This run uses the ASAP7 PDK with modified .lib files. The gates' delay, capacitance and power values were changed, so the results differ from those of the original ASAP7. The other PDK files (.lef, .gds, wire RC) are unchanged.

### src/rtl/uart_tx_frame_ctrl.sv
// UART TX framing: start bit, DATA_WIDTH data bits LSB-first, optional parity, STOP_BITS stop bits.
// Parity is compiled in with `define UART_TX_PARITY_EN; requests are dropped while o_busy=1.
module uart_tx_frame_ctrl #(
  parameter int DATA_WIDTH = 8,
  parameter int STOP_BITS  = 1
) (
  input  logic                  CLK,
  input  logic                  RST,
  input  logic                  i_tick,
  input  logic [DATA_WIDTH-1:0] i_data,
  input  logic                  i_data_valid,
  input  logic                  i_parity_odd,
  input  logic                  i_bit_overflow,
  output logic                  o_count_enable,
  output logic                  o_tx,
  output logic                  o_busy,
  output logic                  o_done
);

`ifdef UART_TX_PARITY_EN
  typedef enum logic [2:0] {IDLE, ARM, START, DATA, PARITY, STOP} state_t;
`else
  typedef enum logic [2:0] {IDLE, ARM, START, DATA, STOP} state_t;
`endif

  state_t                state_q, state_n;
  logic [DATA_WIDTH-1:0] shift_q, shift_n;
  logic                  par_q, par_n;
  logic                  odd_q, odd_n;
  logic [1:0]            stop_cnt_q, stop_cnt_n;
  logic [3:0]            bit_cnt_q, bit_cnt_n;
  logic                  tx_n, busy_n, done_n, ce_n;
  logic                  last_bit;

  // A full 8-bit frame trusts the downstream counter; narrower frames count locally.
  assign last_bit = (DATA_WIDTH == 8) ? i_bit_overflow
                                      : (bit_cnt_q == 4'(DATA_WIDTH - 1));

`ifndef UART_TX_PARITY_EN
  logic unused_parity;
  assign unused_parity = &{1'b0, par_q, odd_q};
`endif

  always_ff @(posedge CLK) begin
    if (RST) begin
      state_q        <= IDLE;
      shift_q        <= '0;
      par_q          <= 1'b0;
      odd_q          <= 1'b0;
      stop_cnt_q     <= '0;
      bit_cnt_q      <= '0;
      o_tx           <= 1'b1;
      o_busy         <= 1'b0;
      o_done         <= 1'b0;
      o_count_enable <= 1'b0;
    end else begin
      state_q        <= state_n;
      shift_q        <= shift_n;
      par_q          <= par_n;
      odd_q          <= odd_n;
      stop_cnt_q     <= stop_cnt_n;
      bit_cnt_q      <= bit_cnt_n;
      o_tx           <= tx_n;
      o_busy         <= busy_n;
      o_done         <= done_n;
      o_count_enable <= ce_n;
    end
  end

  always_comb begin
    state_n    = state_q;
    shift_n    = shift_q;
    par_n      = par_q;
    odd_n      = odd_q;
    stop_cnt_n = stop_cnt_q;
    bit_cnt_n  = bit_cnt_q;
    tx_n       = 1'b1;
    done_n     = 1'b0;
    ce_n       = 1'b0;

    case (state_q)
      IDLE: begin
        if (i_data_valid) begin
          shift_n    = i_data;
          odd_n      = i_parity_odd;
          par_n      = 1'b0;
          stop_cnt_n = '0;
          bit_cnt_n  = '0;
          state_n    = ARM;
        end
      end
      // Waiting here for a fresh tick guarantees a full-length start bit.
      ARM: begin
        if (i_tick) begin
          state_n = START;
          tx_n    = 1'b0;
        end
      end
      START: begin
        tx_n = 1'b0;
        if (i_tick) begin
          state_n = DATA;
          tx_n    = shift_q[0];
        end
      end
      DATA: begin
        tx_n = shift_q[0];
        if (i_tick) begin
          ce_n      = 1'b1;
          shift_n   = shift_q >> 1;
          par_n     = par_q ^ shift_q[0];
          bit_cnt_n = bit_cnt_q + 4'd1;
          tx_n      = shift_n[0];
          if (last_bit) begin
`ifdef UART_TX_PARITY_EN
            state_n = PARITY;
            tx_n    = par_q ^ shift_q[0] ^ odd_q;
`else
            state_n = STOP;
            tx_n    = 1'b1;
`endif
          end
        end
      end
`ifdef UART_TX_PARITY_EN
      PARITY: begin
        tx_n = par_q ^ odd_q;
        if (i_tick) begin
          state_n = STOP;
          tx_n    = 1'b1;
        end
      end
`endif
      STOP: begin
        if (i_tick) begin
          if (stop_cnt_q != 2'(STOP_BITS - 1)) begin
            stop_cnt_n = stop_cnt_q + 2'd1;
          end else begin
            state_n = IDLE;
            done_n  = 1'b1;
          end
        end
      end
      default: state_n = IDLE;
    endcase

    busy_n = (state_n != IDLE);
  end

endmodule

### config.mk
export PLATFORM = asap7
export DESIGN_NAME = uart_tx_frame_ctrl
export DESIGN_NICKNAME = d
export VERILOG_FILES = /design/src/rtl/uart_tx_frame_ctrl.sv
export SDC_FILE = /design/constraint.sdc
export NUM_CORES = 1
export LEC_CHECK = 0
export ABC_AREA = 1
export BUFFER_PORTS_ARGS = -buffer_cell BUFx3_ASAP7_75t_R
export CORE_MARGIN = 2
export CORE_UTILIZATION = 50
export CORNER = TC
export CTS_CLUSTER_SIZE = 8
export DETAILED_ROUTE_END_ITERATION = 8
export GPL_ROUTABILITY_DRIVEN = 0
export PLACE_DENSITY = 0.83
export RECOVER_POWER = 100
export SLEW_MARGIN = 20
export SYNTH_ARGS = -nofsm -noshare
export SYNTH_HDL_FRONTEND = slang
export SYNTH_SLANG_ARGS = --single-unit
export TC_NLDM_LIB_FILES = /design/modified/asap7sc7p5t_AO_RVT_TT_nldm_211120.lib /design/modified/asap7sc7p5t_INVBUF_RVT_TT_nldm_220122.lib /design/modified/asap7sc7p5t_OA_RVT_TT_nldm_211120.lib /design/modified/asap7sc7p5t_SIMPLE_RVT_TT_nldm_211120.lib /design/modified/asap7sc7p5t_SEQ_RVT_TT_nldm_220123.lib
### constraint.sdc
# times in ps, capacitances in fF
create_clock -name CLK -period 185 [get_ports CLK]
set_input_delay 0 -clock CLK [delete_from_list [all_inputs] [get_ports CLK]]
set_output_delay 0 -clock CLK [all_outputs]
set_load 5 [all_outputs]
### asap7_excerpts/config.mk
# Excerpt of asap7/config.mk
# A value set with ?= is a default, which the design's own settings replace.
export DONT_USE_CELLS          = *x1p*_ASAP7* *xp*_ASAP7*
export DONT_USE_CELLS          += SDF* ICG*
export PLACE_DENSITY ?= 0.60
export MIN_ROUTING_LAYER       ?= M2
export MIN_CLK_ROUTING_LAYER   ?= M4
export MAX_ROUTING_LAYER       ?= M7
### asap7_excerpts/tech.lef
# Excerpt of asap7/lef/asap7_tech_1x_201209.lef
LAYER M2
  TYPE ROUTING ;
  DIRECTION HORIZONTAL ;
  WIDTH 0.018 ;
  PITCH 0.045 0.036 ;
END M2
LAYER M3
  TYPE ROUTING ;
  DIRECTION VERTICAL ;
  PITCH 0.036 ;
  WIDTH 0.018 ;
END M3
LAYER M4
  TYPE ROUTING ;
  DIRECTION HORIZONTAL ;
  PITCH 0.048 ;
  WIDTH 0.024 ;
END M4
LAYER M5
  TYPE ROUTING ;
  DIRECTION VERTICAL ;
  PITCH 0.048 ;
  WIDTH 0.024 ;
END M5
LAYER M6
  TYPE ROUTING ;
  DIRECTION HORIZONTAL ;
  PITCH 0.064 ;
  WIDTH 0.032 ;
END M6
LAYER M7
  TYPE ROUTING ;
  DIRECTION VERTICAL ;
  PITCH 0.064 ;
  WIDTH 0.032 ;
  TYPE ROUTING ;
  DIRECTION VERTICAL ;
END M7
# Excerpt of asap7/lef/asap7sc7p5t_28_R_1x_220121a.lef
SITE asap7sc7p5t
  CLASS CORE ;
  SIZE 0.054 BY 0.270 ;
END asap7sc7p5t
### asap7_excerpts/setRC.tcl
# Excerpt of asap7/setRC.tcl
# kohm/um and fF/um, for estimates until the routed wires are extracted.
set_layer_rc -layer M2 -resistance 4.62311E-02 -capacitance 1.84542E-01
set_layer_rc -layer M3 -resistance 3.63251E-02 -capacitance 1.53955E-01
set_layer_rc -layer M4 -resistance 2.03083E-02 -capacitance 1.89434E-01
set_layer_rc -layer M5 -resistance 1.93005E-02 -capacitance 1.71593E-01
set_layer_rc -layer M6 -resistance 1.18619E-02 -capacitance 1.76146E-01
set_layer_rc -layer M7 -resistance 1.25311E-02 -capacitance 1.47030E-01
set_wire_rc -signal -resistance 3.23151E-02 -capacitance 1.73323E-01
set_wire_rc -clock -resistance 5.13971E-02 -capacitance 1.44549E-01
### asap7_excerpts/modified/cells.lib
/* Modified .lib (not the original ASAP7 values) */
/* An excerpt, not the whole library; the values are the modified ones that the flow read. It holds,
   for a selection of cell families, the type with the most instances after synthesis. Some cells of
   the worst setup path after layout are included. Delay tables are given for some arcs of that
   path, cut to the rows and columns near its slews and loads. Further tables are examples, with
   their first few index points only. All files have the units and conditions of the first. Other
   cells, attributes and tables are omitted. */
/* /design/modified/asap7sc7p5t_AO_RVT_TT_nldm_211120.lib (modified) */
library (asap7sc7p5t_AO_RVT_TT_nldm_211120) {
  delay_model : table_lookup;
  capacitive_load_unit (1,ff);
  leakage_power_unit : "1pW";
  time_unit : "1ps";
  voltage_unit : "1V";
  nom_voltage : 0.7;
  lu_table_template (delay_template_7x7_x1) {
    variable_1 : input_net_transition;
    variable_2 : total_output_net_capacitance;
  }
  power_lut_template (power_template_7x7_x1) {
    variable_1 : input_transition_time;
    variable_2 : total_output_net_capacitance;
  }
  cell (AOI21x1_ASAP7_75t_R) {
    area : 0.11664;
    leakage_power () {
      value : 82.5234;
    }
    pin (Y) {
      direction : output;
      function : "(!A1 * !B) + (!A2 * !B)";
      timing () {
        related_pin : "A1";
        timing_sense : negative_unate;
        timing_type : combinational;
        cell_rise (delay_template_7x7_x1) {
          index_1 ("5, 10");
          index_2 ("0.72, 1.44");
          values ( \
            "6.34529, 8.26618", \
            "7.15176, 9.08414" \
          );
        }
      }
      internal_power () {
        related_pin : "B";
        when : "(!A1 * !A2)";
        rise_power (power_template_7x7_x1) {
          index_1 ("5, 10");
          index_2 ("0.36, 0.72, 1.44");
          values ( \
            "0.220682, 0.224115, 0.228305", \
            "0.215683, 0.219954, 0.223818" \
          );
        }
      }
    }
    pin (A1) {
      direction : input;
      capacitance : 1.1459;
    }
    pin (A2) {
      direction : input;
      capacitance : 0.992188;
    }
    pin (B) {
      direction : input;
      capacitance : 1.1684;
    }
  }
}
/* /design/modified/asap7sc7p5t_INVBUF_RVT_TT_nldm_220122.lib (modified) */
library (asap7sc7p5t_INVBUF_RVT_TT_nldm_211120) {
  lu_table_template (delay_template_7x7_x1) {
    variable_1 : input_net_transition;
    variable_2 : total_output_net_capacitance;
  }
  power_lut_template (power_template_7x7_x1) {
    variable_1 : input_transition_time;
    variable_2 : total_output_net_capacitance;
  }
  cell (BUFx2_ASAP7_75t_R) {
    area : 0.0729;
    pin (Y) {
      direction : output;
      function : "A";
      timing () {
        related_pin : "A";
        timing_sense : positive_unate;
        timing_type : combinational;
        cell_fall (delay_template_7x7_x1) {
          index_1 ("5, 10");
          index_2 ("1.44, 2.88, 5.76");
          values ( \
            "16.9915, 19.7963, 24.6381", \
            "18.542, 21.3667, 26.2091" \
          );
        }
      }
    }
    pin (A) {
      direction : input;
      capacitance : 0.577021;
    }
  }
  cell (BUFx3_ASAP7_75t_R) {
    area : 0.08748;
    leakage_power () {
      value : 133.013;
    }
    pin (Y) {
      direction : output;
      function : "A";
    }
    pin (A) {
      direction : input;
      capacitance : 0.679957;
    }
  }
  cell (INVx1_ASAP7_75t_R) {
    area : 0.04374;
    leakage_power () {
      value : 30.6953;
    }
    pin (Y) {
      direction : output;
      function : "!A";
      timing () {
        related_pin : "A";
        timing_sense : negative_unate;
        timing_type : combinational;
        cell_rise (delay_template_7x7_x1) {
          index_1 ("5, 10, 20");
          index_2 ("0.72, 1.44");
          values ( \
            "4.42058, 6.2984", \
            "5.56759, 7.43418", \
            "7.41965, 9.7719" \
          );
        }
      }
      internal_power () {
        related_pin : "A";
        rise_power (power_template_7x7_x1) {
          index_1 ("5, 10");
          index_2 ("0.72, 1.44");
          values ( \
            "0.0620038, 0.0636261", \
            "0.0592809, 0.0608114" \
          );
        }
      }
    }
    pin (A) {
      direction : input;
      capacitance : 0.77491;
    }
  }
}
/* /design/modified/asap7sc7p5t_OA_RVT_TT_nldm_211120.lib (modified) */
library (asap7sc7p5t_OA_RVT_TT_nldm_211120) {
  lu_table_template (delay_template_7x7_x1) {
    variable_1 : input_net_transition;
    variable_2 : total_output_net_capacitance;
  }
  cell (OA21x2_ASAP7_75t_R) {
    area : 0.10206;
    leakage_power () {
      value : 92.4674;
    }
    pin (Y) {
      direction : output;
      function : "(A1 * B) + (A2 * B)";
      timing () {
        related_pin : "A1";
        timing_sense : positive_unate;
        timing_type : combinational;
        cell_rise (delay_template_7x7_x1) {
          index_1 ("5, 10, 20");
          index_2 ("1.44, 2.88");
          values ( \
            "19.5625, 22.9828", \
            "20.973, 24.391", \
            "24.0431, 27.4092" \
          );
        }
      }
    }
    pin (A1) {
      direction : input;
      capacitance : 0.538043;
    }
    pin (A2) {
      direction : input;
      capacitance : 0.567344;
    }
    pin (B) {
      direction : input;
      capacitance : 0.555474;
    }
  }
}
/* /design/modified/asap7sc7p5t_SIMPLE_RVT_TT_nldm_211120.lib (modified) */
library (asap7sc7p5t_SIMPLE_RVT_TT_nldm_211120) {
  lu_table_template (delay_template_7x7_x1) {
    variable_1 : input_net_transition;
    variable_2 : total_output_net_capacitance;
  }
  cell (AND2x2_ASAP7_75t_R) {
    area : 0.08748;
    leakage_power () {
      value : 139.301;
    }
    pin (Y) {
      direction : output;
      function : "(A * B)";
      timing () {
        related_pin : "B";
        timing_sense : positive_unate;
        timing_type : combinational;
        cell_rise (delay_template_7x7_x1) {
          index_1 ("5, 10");
          index_2 ("2.88, 5.76");
          values ( \
            "14.7198, 18.7473", \
            "15.7743, 19.7875" \
          );
        }
      }
    }
    pin (A) {
      direction : input;
      capacitance : 0.449493;
    }
    pin (B) {
      direction : input;
      capacitance : 0.489479;
    }
  }
  cell (NAND2x1_ASAP7_75t_R) {
    area : 0.08748;
    leakage_power () {
      value : 62.0401;
    }
    pin (Y) {
      direction : output;
      function : "(!A) + (!B)";
      timing () {
        related_pin : "B";
        timing_sense : negative_unate;
        timing_type : combinational;
        cell_fall (delay_template_7x7_x1) {
          index_1 ("10, 20, 40");
          index_2 ("0.72, 1.44");
          values ( \
            "6.02636, 7.60313", \
            "7.55969, 9.70051", \
            "9.54874, 12.5054" \
          );
        }
      }
    }
    pin (A) {
      direction : input;
      capacitance : 1.0892;
    }
    pin (B) {
      direction : input;
      capacitance : 1.08936;
    }
  }
  cell (NOR2x1_ASAP7_75t_R) {
    area : 0.08748;
    leakage_power () {
      value : 58.2646;
    }
    pin (Y) {
      direction : output;
      function : "(!A * !B)";
      timing () {
        related_pin : "A";
        timing_sense : negative_unate;
        timing_type : combinational;
        cell_rise (delay_template_7x7_x1) {
          index_1 ("5, 10, 20");
          index_2 ("0.72, 1.44, 2.88");
          values ( \
            "7.69181, 10.017, 14.5977", \
            "8.93795, 11.2815, 15.886", \
            "10.9165, 13.5242, 18.1535" \
          );
        }
      }
    }
    pin (A) {
      direction : input;
      capacitance : 1.23167;
    }
    pin (B) {
      direction : input;
      capacitance : 1.25113;
    }
  }
  cell (OR3x1_ASAP7_75t_R) {
    area : 0.08748;
    leakage_power () {
      value : 49.3933;
    }
    pin (Y) {
      direction : output;
      function : "(A) + (B) + (C)";
      timing () {
        related_pin : "A";
        timing_sense : positive_unate;
        timing_type : combinational;
        cell_rise (delay_template_7x7_x1) {
          index_1 ("5, 10, 20");
          index_2 ("0.72, 1.44");
          values ( \
            "10.2446, 12.601", \
            "11.5349, 13.8869", \
            "13.7487, 16.1063" \
          );
        }
      }
    }
    pin (A) {
      direction : input;
      capacitance : 0.798537;
    }
    pin (B) {
      direction : input;
      capacitance : 0.746634;
    }
    pin (C) {
      direction : input;
      capacitance : 0.74702;
    }
  }
  cell (XOR2x2_ASAP7_75t_R) {
    area : 0.16038;
    leakage_power () {
      value : 153.149;
    }
    pin (Y) {
      direction : output;
      function : "(A * !B) + (!A * B)";
      timing () {
        related_pin : "A";
        timing_sense : positive_unate;
        timing_type : combinational;
        when : "!B";
        cell_rise (delay_template_7x7_x1) {
          index_1 ("5, 10, 20");
          index_2 ("1.44, 2.88");
          values ( \
            "15.9022, 18.5991", \
            "16.7349, 19.43", \
            "18.279, 20.9615" \
          );
        }
      }
    }
    pin (A) {
      direction : input;
      capacitance : 0.911629;
    }
    pin (B) {
      direction : input;
      capacitance : 0.962311;
    }
  }
}
/* /design/modified/asap7sc7p5t_SEQ_RVT_TT_nldm_220123.lib (modified) */
library (asap7sc7p5t_SEQ_RVT_TT_nldm_220123) {
  lu_table_template (delay_template_7x7) {
    variable_1 : input_net_transition;
    variable_2 : total_output_net_capacitance;
  }
  power_lut_template (passive_power_template_7x1) {
    variable_1 : input_transition_time;
  }
  cell (DFFHQNx1_ASAP7_75t_R) {
    area : 0.2916;
    leakage_power () {
      value : 218.25;
    }
    pin (QN) {
      direction : output;
      function : "IQN";
      timing () {
        related_pin : "CLK";
        timing_sense : non_unate;
        timing_type : rising_edge;
        cell_rise (delay_template_7x7) {
          index_1 ("10, 20, 40");
          index_2 ("1.44, 2.88, 5.76");
          values ( \
            "52.9548, 60.8135, 73.9863", \
            "56.1819, 64.0397, 77.2136", \
            "61.5309, 69.3943, 82.5639" \
          );
        }
      }
    }
    pin (CLK) {
      direction : input;
      capacitance : 0.583925;
      internal_power () {
        when : "(!D * !QN)";
        fall_power (passive_power_template_7x1) {
          index_1 ("5, 10, 20");
          values ( \
            "0.286919, 0.285203, 0.282253" \
          );
        }
      }
    }
    pin (D) {
      direction : input;
      capacitance : 0.687351;
    }
    ff (IQN,IQNN) {
      clocked_on : "CLK";
      next_state : "!D";
    }
  }
}
Results with the modified .lib:
* After elaboration in Yosys (flattened, before gate mapping)
Cells that the tools add are included.
Storage, ports and cells: input port bits 14, bits in registers 17, word-level logic and storage cells 50
Operators by class: muxes and demuxes 22, reductions and logical operators 9, bitwise gates (word level) 3, $add $sub $neg 1, equal/unequal tests 8
Operator list (count):
- 3-bit 2-to-1 mux | 7
- 8-bit 2-to-1 mux | 2
- 8-bit one-hot mux with 2 select lines | 1
- 3-bit one-hot mux with 5 select lines | 1
- 2-bit != test (second input constant) | 4
- 3-bit by 2-bit equality test with 1-bit output (second input constant) | 2
- 1-bit 2-to-1 mux | 6
- 2-bit 2-to-1 mux | 3
- 2-bit nonzero test | 3
- 2-bit one-hot mux with 2 select lines | 1
- 4-bit AND reduction | 1
- 3-bit by 1-bit equality test with 1-bit output (second input constant) | 1
- 3-bit equality test (second input constant) | 1
- 3-bit logical NOT | 1
- 1-bit NOT | 3
- 1-bit one-hot mux with 3 select lines | 1
- 3-bit AND reduction | 1
- 3-bit nonzero test | 1
- 3-bit OR reduction | 1
- 2-bit by 1-bit adder with 2-bit output (second input constant) | 1
- 2-bit OR reduction | 1

* Depth between registers and ports, before layout
word-level depth 5, depth in mapped cells 6, depth with buffers taken out 6

* Worst setup path before layout
No wires, ideal clock.
path type flip-flop to flip-flop, start register state_q[2], end register shift_q[0], library setup time 17.9 ps, arrival time 158.1 ps, path slack 9.0 ps, stages on the path, launching flop included 6, path through DFFHQNx1 > AND2x4 > AND2x4 > AOI21x1 > INVx4 > AOI21x1
Between the ends: word-level cells in the longest chain between the ends 3, elaborated cells between the ends (all ways) 7, classes of those cells eq/ne (3); mux (1); reduce/logical (3)
Ends and longest elaborated chain:
- start, declared | RTL line 26 | state_t state_q, state_n;
- start signal, assigned | RTL line 57 | state_q <= state_n;
- 3-bit by 2-bit equality test with 1-bit output / 3-bit logical NOT (equally long branches) | RTL line 81 | case (state_q)
- 2-bit != test (no line) / 2-bit nonzero test (equally long branches)
- 3-bit AND reduction (no line)
- end signal, assigned | RTL line 58 | shift_q <= shift_n;
- end, declared | RTL line 27 | logic [DATA_WIDTH-1:0] shift_q, shift_n;
Several ways; a longest one is shown, not always the timed one. A chain may end at the register's enable or synchronous reset.

* Worst setup path in the final report
start register state_q[2], end register shift_q[7]
The elaborated chain is that of the path after synthesis.

* The excerpt's cells in the synthesized netlist
Cells by type:
- AOI21x1 | count 30, total area 3.499 µm²
- INVx1 | count 27, total area 1.181 µm²
- DFFHQNx1 | count 17, total area 4.957 µm²
- NAND2x1 | count 12, total area 1.050 µm²
- OA21x2 | count 7, total area 0.714 µm²
- AND2x2 | count 6, total area 0.525 µm²
- BUFx3 | count 3, total area 0.262 µm²
- BUFx2 | count 2, total area 0.146 µm²
- XOR2x2 | count 1, total area 0.160 µm²
- NOR2x1 | count 1, total area 0.087 µm²
- OR3x1 | count 1, total area 0.087 µm²
- types not in the excerpt (11) | count 21, total area 2.595 µm²
- total | count 128, total area 15.265 µm²

* Cell delays on the worst setup path of the routed design
Extracted parasitics: loads include the wires, and delays are computed at the effective capacitance, not at the whole load.
Launch: path type flip-flop to flip-flop, clock arrival at the launching flip-flop 43.0 ps
Arc by arc:
- DFFHQNx1 | timing arc CLK to QN, edges rise to rise, input wire delay 0.0 ps, input transition 32.4 ps, load capacitance 4.73 fF, arc delay 75.7 ps, arrival at the output 118.7 ps
- AND2x4 | timing arc A to Y, edges rise to rise, input wire delay 0.3 ps, input transition 53.8 ps, load capacitance 0.58 fF, arc delay 16.1 ps, arrival at the output 135.0 ps
- AND2x2 | timing arc B to Y, edges rise to rise, input wire delay 0.0 ps, input transition 5.0 ps, load capacitance 3.24 fF, arc delay 15.2 ps, arrival at the output 150.2 ps
- BUFx3 | timing arc A to Y, edges rise to rise, input wire delay 0.1 ps, input transition 12.6 ps, load capacitance 6.74 fF, arc delay 23.2 ps, arrival at the output 173.5 ps
- NAND2x1 | timing arc B to Y, edges rise to fall, input wire delay 1.7 ps, input transition 23.6 ps, load capacitance 0.60 fF, arc delay 7.5 ps, arrival at the output 182.7 ps
- BUFx2 | timing arc A to Y, edges fall to fall, input wire delay 0.0 ps, input transition 8.3 ps, load capacitance 1.20 fF, arc delay 17.5 ps, arrival at the output 200.2 ps
- AOI21x1 | timing arc A1 to Y, edges fall to rise, input wire delay 0.1 ps, input transition 8.1 ps, load capacitance 0.82 fF, arc delay 7.1 ps, arrival at the output 207.4 ps
At the end point: arrival time 207.5 ps, data required time 215.3 ps, path slack 7.8 ps

Results with the modified .lib:
==> run metrics <==
status=complete, no violations; post-placement cell area=17.9 sq um; fmax=5640 MHz; CP max stage delay=76 ps; Cell Rows=19; Worst setup SP type=flip-flop; internal power=108 uW; number of global-route vias before repair=1093; Die Ht=9.53 um; Arrival @ worst endpoint=207 ps; die area=90.7 sq um; M3 WL=154 um; initial core utilization=54.6%; clock skew=3.69 ps; CTS tree=done; most numerous cell in the Yosys netlist=AOI21x1; IO Port Bufs=16; setup violators final=0; wl on M2=110 um; Tot GR Track Use=4.25%; clk slew on worst S/H paths=32 ps; post-synth cell types=22; critical path class=reg -> reg; final wirelength=302 um; fill count=143; clk sinks=17; via count=1229; fraction of layout instances using a drive strength above 1=40.3%; fin util=72.0%; Final Max Tran Viols=0; final worst-path cycle share=95.8%; commonest cells in the netlist=AOI21x1 (30), INVx1 (27), DFFHQNx1 (17), NAND2x1 (12), OA21x2 (7); DR iter-0 viols=24; cells taking the most area after synthesis=DFFHQNx1 (32%), AOI21x1 (23%), INVx1 (7.7%), NAND2x1 (6.9%), OA21x2 (4.7%); Switching Power=100 uW; Yosys reg bits=17; power after layout=208 uW; chip width=9.53 um; unrepaired setup endpoints after global routing=no; Synth warnings=1; Place WS=5.77 ps; Netlist Area Pre-Place=15.3 sq um; M2 Usage GRT=8.57%; final hold viol count=0; TritonCTS buffer count=3; register area share after synthesis=32.5%; Routed Antenna Nets=0; slowest CP cell=DFFHQNx1; final net count=191; fin cells=214; Clock Power Share=27.8%; hpwl dp=213 um; Async SR Flop Fraction=0%; Worst Hold Class=in -> reg; setup slack, reg-to-reg=8 ps; core area=28.0 sq um; Synth top area share=32.5%; clock tree buffer depth=2; M4 Track Usage GR=1.04%; area leader, netlist=DFFHQNx1; Final Cell Area=20.1 sq um; ys flop type=DFFHQNx1; Seq pwr share=33.8%; pwr dens=10300 nW/um^2; CP cell instances=AND2x4, AND2x2, BUFx3, NAND2x1, BUFx2, AOI21x1; CTS root buf=BUFx2; Most Used Layer, Global Route=M3; Post-Synthesis Net Count=142; first-pass GRT wire length=490 um; register area=4.96 sq um; peak supply drop=5220 uV; Lkg Pwr=12.2 nW; combinational power share=38.4%; total congestion overflow=0; router iterations before antenna repair=2; CP Max Fanout=5; worst rel slew slack=76.6%; Post-route DRC=0; Syn Inst Count=128; M4 Routed Length=22 um; fin crit period=177 ps; Avg Cell Area, Syn=0.119 sq um; insertion delay to the later sink of the worst-skew pair=43 ps; Critical Path End Type=flip-flop; Final Hold Slack=0.712 ps; largest net degree at the start of global routing=13; final worst setup slack=7.84 ps; grt M3 use=8.59%; H-tree level count=1; Routed WL per cell=1.41 um; Area Growth Syn to Fin=32.0%; multi-input logic area=8.69 sq um; Placed Cells incl. Taps=183; Slew @ Worst Pin=75.0 ps; ANT cells=0; max-cap violations=0; Critical Path RT=215 ps; Net Sw Frac=48.2%; postcts setup bufs=0; vias per cell=5.74; Final TNS setup=0 ps; num ports=18
## placed cells by master, fill, tap and decap left out, drive strengths merged
cell    instances
AND4            2
AND2            8
INV            28
AO31            1
BUF            52
OR3             1
AOI211          1
AOI22           1
XOR2            1
AO21            3
NAND3           2
DFFHQN         17
AND3            6
AOI21          31
NOR2            1
OA21            7
OAI21           2
NAND2          12
## cell type report
class	count	area share, %
well taps	38	5.50
multi-input cells	79	43.1
repair buffers	48	18.9
inverters	28	6.30
clock buffers	4	1.59
flip-flops and latches	17	24.6
## path summary, 6_finish.rpt
path,cells after the start,end,from
setup / recovery,6,shift_q[7]$_SDFFE_PP0P_,state_q[2]$_SDFF_PP0_
setup reg to reg,6,shift_q[7]$_SDFFE_PP0P_,state_q[2]$_SDFF_PP0_
hold / removal,5,o_done$_SDFF_PP0_,RST
hold reg to reg,3,shift_q[6]$_SDFFE_PP0P_,shift_q[7]$_SDFFE_PP0P_
## repair_timing
action,in CTS,in global routing
endpoints found under the setup margin,0,2
hold endpoints to repair,17,3
hold buffers,25,1
gates resized for setup,0,0
## worst max-delay path: cells and delay by family, from the launching register on
kind / cells / cell delay, ps
AND/OR/NAND/NOR: 3 / 39
flip-flops: 1 / 76
AO/OA/AOI/OAI: 1 / 7
buffers and inverters: 2 / 41
## kinds of logic (layout without fill, tap and decap cells)
family	Yosys count	count (layout)	synth area share [%]
AO/OA/AOI/OAI	45	46	34.5
XOR/XNOR	1	1	1.05
buffers and inverters	33	80	11.0
flip-flops	17	17	32.5
AND/OR/NAND/NOR	32	32	21.0
## registers in the layout (all words and copies together) (netlist names)
register	count
shift_q	8
o_busy	1
state_q	3
o_done	1
stop_cnt_q	2
o_count_enable	1
o_tx	1
## power by group through the flow
stage,sequential [mW],combinational [mW],clock [mW]
3_5_place_dp,0.0726,0.0727,0
3_3_place_gp,0.0723,0.0714,0
5_1_grt,0.0709,0.0843,0.0615
6_report,0.0703,0.0800,0.0579
2_1_floorplan,0.0701,0.0602,0
4_1_cts,0.0703,0.0797,0.0580
## metal layers
layer | up-vias | share of wire [%]
M7 | - | 0
M3 | 58 | 51
M6 | 0 | 0
M1 | 509 | -
M5 | 0 | 4.6
M4 | 15 | 7.3
M2 | 647 | 36
Note: power is estimated with default switching activity, not from simulation.
